$ cat src/rtl/jpeg_pkg.sv
// Shared constants and state types for the YCbCr block buffer.
// Component codes, block geometry and the bank/drain state encodings.
package jpeg_pkg;

    localparam logic [1:0] COMP_Y  = 2'd0;
    localparam logic [1:0] COMP_CB = 2'd1;
    localparam logic [1:0] COMP_CR = 2'd2;

    localparam int BLK_PIXELS = 64;
    localparam int NUM_COMPS  = 3;
    localparam int DRAIN_LEN  = NUM_COMPS * BLK_PIXELS;

    typedef enum logic [1:0] {
        BANK_EMPTY,
        BANK_FILLING,
        BANK_FULL,
        BANK_DRAINING
    } bank_state_t;

    typedef enum logic {
        DR_IDLE,
        DR_DRAIN
    } drain_state_t;

    // A bank may accept pixels only while it is not holding a finished block.
    function automatic logic bank_writable(input bank_state_t s);
        return (s == BANK_EMPTY) || (s == BANK_FILLING);
    endfunction

endpackage

$ cat src/rtl/ycbcr_bank_ram.sv
// Two banks of 64 packed {Y, Cb, Cr} words; one synchronous write port and
// one registered read port, addressed as {bank, idx}.
module ycbcr_bank_ram
    import jpeg_pkg::*;
#(
    parameter int WORD_W = 30
) (
    input  logic              clk,
    input  logic              wr_en,
    input  logic              wr_bank,
    input  logic [5:0]        wr_idx,
    input  logic [WORD_W-1:0] wr_data,
    input  logic              rd_en,
    input  logic              rd_bank,
    input  logic [5:0]        rd_idx,
    output logic [WORD_W-1:0] rd_data
);

    localparam int DEPTH = 2 * BLK_PIXELS;

    logic [WORD_W-1:0] mem [DEPTH];
    logic [WORD_W-1:0] rd_data_reg;

    always_ff @(posedge clk) begin
        if (wr_en) begin
            mem[{wr_bank, wr_idx}] <= wr_data;
        end
    end

    // Read register holds its value while the drain side is stalled.
    always_ff @(posedge clk) begin
        if (rd_en) begin
            rd_data_reg <= mem[{rd_bank, rd_idx}];
        end
    end

    assign rd_data = rd_data_reg;

endmodule

$ cat src/rtl/ycbcr_block_buffer.sv
// Double-buffered 8x8 block assembler: push-only pixel capture into two banks,
// drained as planar Y, Cb, Cr bursts over a valid/ready output register.
module ycbcr_block_buffer
    import jpeg_pkg::*;
#(
    parameter int DATA_W = 10
) (
    input  logic                clk,
    input  logic                rst,
    input  logic                in_valid,
    input  logic [3*DATA_W-1:0] in_pix,
    output logic                bank_free,
    output logic                out_valid,
    input  logic                out_ready,
    output logic [DATA_W-1:0]   out_data,
    output logic [1:0]          out_comp,
    output logic [5:0]          out_idx,
    output logic                out_last,
    output logic                overflow
);

    localparam int PIX_W = 3 * DATA_W;

    // Bank bookkeeping and write side
    bank_state_t bank_state_reg [2];
    logic        wr_bank_reg;
    logic [5:0]  wr_idx_reg;
    logic        overflow_reg;
    logic        wr_accept;
    logic        wr_drop;
    logic        wr_last;

    // Drain side
    drain_state_t drain_reg;
    drain_state_t drain_next;
    logic         rd_bank_reg;
    logic [7:0]   rd_cnt_reg;
    logic [7:0]   rd_cnt_next;
    logic [7:0]   rd_cnt_inc;
    logic         claim;
    logic         bank_release;
    logic         load;
    logic         rd_en;
    logic [5:0]   rd_idx;
    logic [PIX_W-1:0] rd_word;
    logic [DATA_W-1:0] comp_word [NUM_COMPS];
    logic [DATA_W-1:0] sel_sample;

    // Output register
    logic              out_valid_reg;
    logic [DATA_W-1:0] out_data_reg;
    logic [1:0]        out_comp_reg;
    logic [5:0]        out_idx_reg;
    logic              out_last_reg;
    logic              handshake;

    assign wr_accept = in_valid && bank_writable(bank_state_reg[wr_bank_reg]);
    assign wr_drop   = in_valid && !bank_writable(bank_state_reg[wr_bank_reg]);
    assign wr_last   = (wr_idx_reg == 6'(BLK_PIXELS - 1));
    assign bank_free = bank_writable(bank_state_reg[0]) || bank_writable(bank_state_reg[1]);

    always_ff @(posedge clk or posedge rst) begin
        if (rst) begin
            wr_bank_reg  <= 1'b0;
            wr_idx_reg   <= 6'd0;
            overflow_reg <= 1'b0;
        end else begin
            if (wr_accept) begin
                wr_idx_reg <= wr_idx_reg + 6'd1;
                if (wr_last) begin
                    wr_bank_reg <= ~wr_bank_reg;
                end
            end
            if (wr_drop) begin
                overflow_reg <= 1'b1;
            end
        end
    end

    // Writer and drainer act on disjoint states of a bank, so at most one
    // branch can fire for a given bank in any cycle.
    always_ff @(posedge clk or posedge rst) begin
        if (rst) begin
            for (int b = 0; b < 2; b++) begin
                bank_state_reg[b] <= BANK_EMPTY;
            end
        end else begin
            for (int b = 0; b < 2; b++) begin
                if (wr_accept && (wr_bank_reg == 1'(b))) begin
                    bank_state_reg[b] <= wr_last ? BANK_FULL : BANK_FILLING;
                end else if (claim && (rd_bank_reg == 1'(b))) begin
                    bank_state_reg[b] <= BANK_DRAINING;
                end else if (bank_release && (rd_bank_reg == 1'(b))) begin
                    bank_state_reg[b] <= BANK_EMPTY;
                end
            end
        end
    end

    ycbcr_bank_ram #(
        .WORD_W (PIX_W)
    ) u_ram (
        .clk     (clk),
        .wr_en   (wr_accept),
        .wr_bank (wr_bank_reg),
        .wr_idx  (wr_idx_reg),
        .wr_data (in_pix),
        .rd_en   (rd_en),
        .rd_bank (rd_bank_reg),
        .rd_idx  (rd_idx),
        .rd_data (rd_word)
    );

    // Unpack the stored word into Y, Cb, Cr (MSB first).
    for (genvar gi = 0; gi < NUM_COMPS; gi++) begin : g_comp
        assign comp_word[gi] = rd_word[PIX_W - 1 - gi*DATA_W -: DATA_W];
    end

    always_comb begin
        case (rd_cnt_reg[7:6])
            COMP_Y:  sel_sample = comp_word[0];
            COMP_CB: sel_sample = comp_word[1];
            default: sel_sample = comp_word[2];
        endcase
    end

    assign handshake  = out_valid_reg && out_ready;
    assign rd_cnt_inc = rd_cnt_reg + 8'd1;

    // rd_word always holds the pixel for the current rd_cnt: the first read is
    // issued on the claim cycle, each later one alongside the output load.
    always_comb begin
        drain_next   = drain_reg;
        rd_cnt_next  = rd_cnt_reg;
        rd_en        = 1'b0;
        rd_idx       = rd_cnt_inc[5:0];
        claim        = 1'b0;
        bank_release = 1'b0;
        load         = 1'b0;
        case (drain_reg)
            DR_IDLE: begin
                if (bank_state_reg[rd_bank_reg] == BANK_FULL) begin
                    claim       = 1'b1;
                    rd_en       = 1'b1;
                    rd_idx      = 6'd0;
                    rd_cnt_next = 8'd0;
                    drain_next  = DR_DRAIN;
                end
            end
            DR_DRAIN: begin
                if (handshake && out_last_reg) begin
                    bank_release = 1'b1;
                    drain_next   = DR_IDLE;
                end else if ((rd_cnt_reg != 8'(DRAIN_LEN)) && (!out_valid_reg || out_ready)) begin
                    load        = 1'b1;
                    rd_en       = 1'b1;
                    rd_cnt_next = rd_cnt_inc;
                end
            end
            default: begin
                drain_next = DR_IDLE;
            end
        endcase
    end

    always_ff @(posedge clk or posedge rst) begin
        if (rst) begin
            drain_reg   <= DR_IDLE;
            rd_cnt_reg  <= 8'd0;
            rd_bank_reg <= 1'b0;
        end else begin
            drain_reg  <= drain_next;
            rd_cnt_reg <= rd_cnt_next;
            if (bank_release) begin
                rd_bank_reg <= ~rd_bank_reg;
            end
        end
    end

    always_ff @(posedge clk or posedge rst) begin
        if (rst) begin
            out_valid_reg <= 1'b0;
            out_data_reg  <= '0;
            out_comp_reg  <= 2'd0;
            out_idx_reg   <= 6'd0;
            out_last_reg  <= 1'b0;
        end else if (load) begin
            out_valid_reg <= 1'b1;
            out_data_reg  <= sel_sample;
            out_comp_reg  <= rd_cnt_reg[7:6];
            out_idx_reg   <= rd_cnt_reg[5:0];
            out_last_reg  <= (rd_cnt_reg == 8'(DRAIN_LEN - 1));
        end else if (handshake) begin
            out_valid_reg <= 1'b0;
        end
    end

    assign out_valid = out_valid_reg;
    assign out_data  = out_data_reg;
    assign out_comp  = out_comp_reg;
    assign out_idx   = out_idx_reg;
    assign out_last  = out_last_reg;
    assign overflow  = overflow_reg;

endmodule

$ cat config.mk
export PLATFORM = asap7
export DESIGN_NAME = ycbcr_block_buffer
export DESIGN_NICKNAME = d
export VERILOG_FILES = /design/src/rtl/jpeg_pkg.sv /design/src/rtl/ycbcr_bank_ram.sv /design/src/rtl/ycbcr_block_buffer.sv
export SDC_FILE = /design/constraint.sdc
export NUM_CORES = 2
export LEC_CHECK = 0
export ABC_AREA = 1
export BUFFER_PORTS_ARGS = -buffer_cell BUFx2_ASAP7_75t_R
export CORE_MARGIN = 1.2
export CORE_UTILIZATION = 45
export CORNER = BC
export CTS_BUF_LIST = BUFx8_ASAP7_75t_R
export CTS_CLUSTER_SIZE = 10
export DETAILED_ROUTE_END_ITERATION = 16
export PLACE_DENSITY = 0.64
export SLEW_MARGIN = 20
export SYNTH_ARGS = -nofsm -noshare
export SYNTH_HDL_FRONTEND = slang
export SYNTH_HIERARCHICAL = 1
export SYNTH_MINIMUM_KEEP_SIZE = 0
export SYNTH_SLANG_ARGS = --single-unit
$ cat constraint.sdc
# times in ps, capacitances in fF
create_clock -name clk -period 410 [get_ports clk]
set_input_delay 0 -clock clk [delete_from_list [all_inputs] [get_ports clk]]
set_output_delay 0 -clock clk [all_outputs]
set_load 10 [all_outputs]
---- Word level (Yosys, flattened, before mapping) ----
Memory sizes are Yosys's and may differ from the RTL's. A register that Yosys moved wholly into a read port is not among the register bits.
Cells that the tools add are included.
operators by class
  $add $sub $neg .......................... 2
  magnitude comparators ................... 2
  equal/unequal tests ..................... 11
  muxes and demuxes ....................... 34
  bitwise gates (word level) .............. 5
  reductions and logical operators ........ 27
operator list
  operator                                                   number
  two-way mux 2 bit                                          13
  two-way mux 8 bit                                          3
  case mux 10 bit (2 select lines)                           1
  case mux 8 bit (2 select lines)                            1
  two-way mux 1 bit                                          12
  two-way mux 6 bit                                          2
  logical AND 1 bit                                          11
  adder 8 x 1 -> 8 bit (second input constant)               1
  equality test 2 x 1 -> 1 bit (second input constant)       4
  equality test 8 bit (second input constant)                1
  zero test 2 bit                                            4
  inequality test 8 bit (second input constant)              1
  adder 6 x 1 -> 6 bit (second input constant)               1
  equality test 6 bit (second input constant)                1
  nonzero test 3 bit                                         2
  logical OR 1 bit                                           5
  greater-or-equal comparator 2 bit (second input constant)  2
  inequality test 2 bit (second input constant)              2
  inverter 1 -> 2 bit                                        2
  case mux 1 bit (2 select lines)                            2
  inverter 1 bit                                             3
  AND reduction 3 bit                                        1
  equality test 2 bit (second input constant)                1
  zero test 1 bit                                            2
  3 further kinds                                            3
storage, ports and cells
  bits in registers ....................... 42
  bits in writable memories ............... 3840
  bits of input ports ..................... 34
  memories kept ........................... 1
memory list
  name       words  bits a word  rd ports  clocked after Yosys merged registers in  wr ports  line                  text
  u_ram.mem  128    30           1         1                                        1         ycbcr_bank_ram.sv:21  logic [WORD_W-1:0] mem [DEPTH];

---- Logic depth before layout (Yosys ltp) ----
  word-level depth ........................ 10
  gate-level depth with buffers ........... 19
  depth with buffers taken out ............ 14

---- By module ----
The synthesis kept the hierarchy.
modules (own cells, without submodules)
  module              times used  cells each  area an instance (µm²)
  ycbcr_bank_ram      1           21865       2740.719
  ycbcr_block_buffer  1           276         39.614

---- Worst setup path before layout ----
No wires, ideal clock.
  path type ............................... register to register
  start point ............................. register rd_cnt_reg[0]
  end point ............................... register u_ram.rd_data_reg[23] (netlist: u_ram/rd_data[23]), read port of u_ram.mem
  library setup time ...................... 14.9 ps
  arrival time ............................ 285.8 ps
  path slack .............................. 109.4 ps
  stages on the path, launching flop included .. 15
  buffers on the path ..................... 3
  cell sequence ........................... DFFASRHQNx1 > NOR2x1 > NAND2x1 > XOR2x2 > AND2x2 > BUFx2 > INVx1 > BUFx2 > BUFx2 > AOI21x1 > AOI21x1 > AOI21x1 > AOI21x1 > AOI21x1 > AOI21x1
between the ends
  elaborated cells between the ends (all ways) .. 8
  classes of those cells .................. 1 x add/sub; 1 x eq/ne; 5 x mux; 1 x reduce/logical
RTL lines
  what                      line                       text
  from (decl)               ycbcr_block_buffer.sv:37   logic [7:0] rd_cnt_reg;
  from (signal assigned)    ycbcr_block_buffer.sv:173  rd_cnt_reg <= rd_cnt_next;
  adder 8 x 1 -> 8 bit (*)  ycbcr_block_buffer.sv:128  assign rd_cnt_inc = rd_cnt_reg + 8'd1;
  two-way mux 6 bit         ycbcr_block_buffer.sv:142  if (bank_state_reg[rd_bank_reg] == BANK_FULL) begin
  two-way mux 6 bit (*)     ycbcr_block_buffer.sv:140  case (drain_reg)
  net rd_idx[3]             ycbcr_block_buffer.sv:44   logic [5:0] rd_idx;
  to (decl)                 ycbcr_bank_ram.sv:22       logic [WORD_W-1:0] rd_data_reg;
The timed path passes the listed nets; every way through them passes the cells marked *.
A chain may end at the register's enable or synchronous reset.

---- Worst setup path after layout ----
  start point ............................. register rd_cnt_reg[1]
  end point ............................... register u_ram.rd_data_reg[25] (netlist: u_ram/rd_data[25]), read port of u_ram.mem
Same word-level chain as after synthesis.

==> results.cfg <==
[worst_setup_path]
critPathCaptureType = flip-flop
worst_ep_required_time_ps = 510
criticalPathCategory = reg -> reg
crit_chain = BUFx3 > NAND2x1 > INVx1 > NOR2x1 > AND2x6 > BUFx3 > BUFx6f > OA21x2 > OAI21x1 > AOI21x1 > NAND2x1 > AOI21x1 > AOI21x1 > AOI21x1 > AOI21x1
cpLargestDelayFamily = compound AO/OA/AOI/OAI gates
crit_cells = 15
path_buf_inv = 4
path_max_fanout = 44
cp.arrival_ps = 526
reg2reg_slack_ps = -16
reg2regPathDepth = 15
worst_path_max_delay_cell = DFFASRHQNx1
slowest_delay_ps = 47
start_kind = flip-flop
cpMostUsedCell = AOI21x1

[timing]
setup-tns-final_ps = -119
fmax_mhz = 2350
tightest_slew_ps = 299
fin_crit_ps = 426
drv_slew = 0
rsz0062_at_grt = yes
finClkSkew_ps = 11.8
timing.hold.ws_ps = 23.4
setup_viol = 17
worst_slack_ps = -15.5
relSlewSlack_pct = 6.70
final_hold_viol_count = 0
period_share_pct = 104

[route]
drt_iter0_drc = 3657
dr_total_vias = 201000
wl_um = 80600
ant_nets = 0
wl_per_cell_um = 3.41
vias_per_cell = 8.52
drc = 0
drt_first_pass_iters = 4

[final_layout]
post-route-cell-area_um2 = 2950
multi_input_area_um2 = 1410
seq_area_um2 = 1140
antenna_cells = 0
fillers = 31200
largest_reg_flops = 3840
drive_above_1_share_pct = 26.3
area_growth_syn_to_layout_pct = 6.05
layout_common_cells = 3870 x DFFHQNx1, 3425 x NAND2x1, 3132 x AO21x1, 3032 x OA21x2, 2071 x NOR2x1
final_common_cell = DFFHQNx1
layout.nets = 22400

[global_route]
grtUsageTotal_pct = 14.0
grt_max_degree = 69
grt-ovfl-total = 0
grt_pass1_wl_um = 112000
grt_pass1_vias = 168000

[floorplanning]
core_um2 = 6150
initial_core_util_pct = 45.2
rows = 290
pin_count = 56
die-area_um2 = 6560
die_y_um = 81.0
die_w_um = 81.0

[power_and_ir_drop]
power.total_mw = 51.3
ir_worst_vdd_mv = 7.34
leakage_nw = 1980
power.density_nw_per_um2 = 17400

[clock_tree]
cts_root_buf = BUFx8
clockBufferDepth = 4
numCtsBuffers = 455
worstSkewPairLatency_ps = 118
htreeDepth = 5
clkTransAtPathRegs_ps = 13
cts_sinks = 3912
cts_tree = built

[synthesis]
synth_seq_area_share_pct = 41.2
synth_seq_cells = 3912
synth_cells = 22100
synth_area_um2 = 2780
synthArstFlopShare_pct = 1.07
syn_area_per_cell_um2 = 0.126
yosysWarnings = 33
ys_types = 35
synth_flop_cell = DFFHQNx1

[placed_design]
io_buffer_count = 55
dp.final_hpwl_um = 52800
place.gp.congestion = 0.604
place_area_um2 = 2800
dp_slack_ps = -33.5

[outcome]
violations = negative setup slack
status = finished, violations left

[run]
cap_viol_max_count = 0

[worst_hold_path]
hold_depth = 9
hold_path.class = in -> reg
## through the flow
stage / cells / util [%]
final: 23600 / 48.0
after floorplan: 22200 / -
after detailed placement: 22400 / 45.5
after global placement: 22400 / 45.5
after CTS: 23500 / 47.6
after global routing: 23600 / 48.0
## synthesized netlist by cell type (all sizes together) (63+ instances only)
master | number | area (um2)
INV | 1581 | 69.4
AO21 | 3132 | 274
OA21 | 3032 | 309
NOR2 | 2082 | 182
DFFHQN | 3870 | 1130
OAI21 | 515 | 60.1
BUF | 2058 | 163
AOI21 | 1441 | 168
AND2 | 381 | 33.4
AOI211 | 63 | 11.0
OAI22 | 263 | 38.3
NAND2 | 3581 | 314
## routing by layer
layer	routed length, um	global-route usage (%)
M7	25	0.0349
M6	10	0.000934
M5	1520	1.82
M4	10800	4.32
M3	38100	28.1
M2	30200	33.9
## cell families after synthesis
logic type	synth area share, %
other	0.00157
flip-flops	41.2
AND/OR/NAND/NOR	19.2
XOR/XNOR	0.0577
buffers and inverters	8.37
AO/OA/AOI/OAI	31.2
## final cells by class
| class | instances | share of cell area, % |
|---|---|---|
| Timing Repair Buffer | 1744 | 6.38 |
| Clock inverter | 220 | 0.487 |
| Clock buffer | 492 | 2.92 |
| Tie cell | 42 | 0.0623 |
| Tap cell | 1018 | 1.01 |
| Inverter | 1581 | 2.40 |
| Sequential cell | 3912 | 38.8 |
| Timing Repair inverter | 4 | 0.0168 |
| Multi-Input combinational cell | 14600 | 47.9 |
## tightest hold or removal path: stages
cell and delay [ps]:
BUFx2 10, BUFx2 12, BUFx2 12, BUFx2 12, BUFx2 12, BUFx2 12, BUFx2 16, BUFx2 29
OA21x2 24
## report_power, final
part           switching, mW  leakage (nW)  internal (mW)
clock network           5.38          81.1           5.58
registers              0.424           546           15.7
logic                   14.6          1350           9.64
## path summary, 6_finish.rpt
check | end | startpoint
min in group asynchronous | drain_reg$_DFF_PP0_ | rst
max | u_ram/rd_data[25]$_DFFE_PP_ | rd_cnt_reg[1]$_DFFE_PP0P_
max reg2reg | u_ram/rd_data[25]$_DFFE_PP_ | rd_cnt_reg[1]$_DFFE_PP0P_
min | u_ram/mem[61][14]$_DFFE_PP_ | in_pix[14]
max in group asynchronous | overflow$_DFFE_PP0P_ | rst
min reg2reg | out_comp[1]$_DFFE_PP0P_ | out_comp[1]$_DFFE_PP0P_
## what timing repair did
| item | in CTS | in global routing |
|---|---|---|
| hold buffers | 335 | 0 |
| gates resized for setup | 41 | 172 |
| cloned | 2 | 22 |
| pin swaps | 19 | 120 |
| endpoints found under the setup margin | 30 | 30 |
| setup buffers | 21 | 90 |
| endpoints found under the hold margin | 2975 | 0 |
No activity file was read; power rests on OpenSTA's default activity.
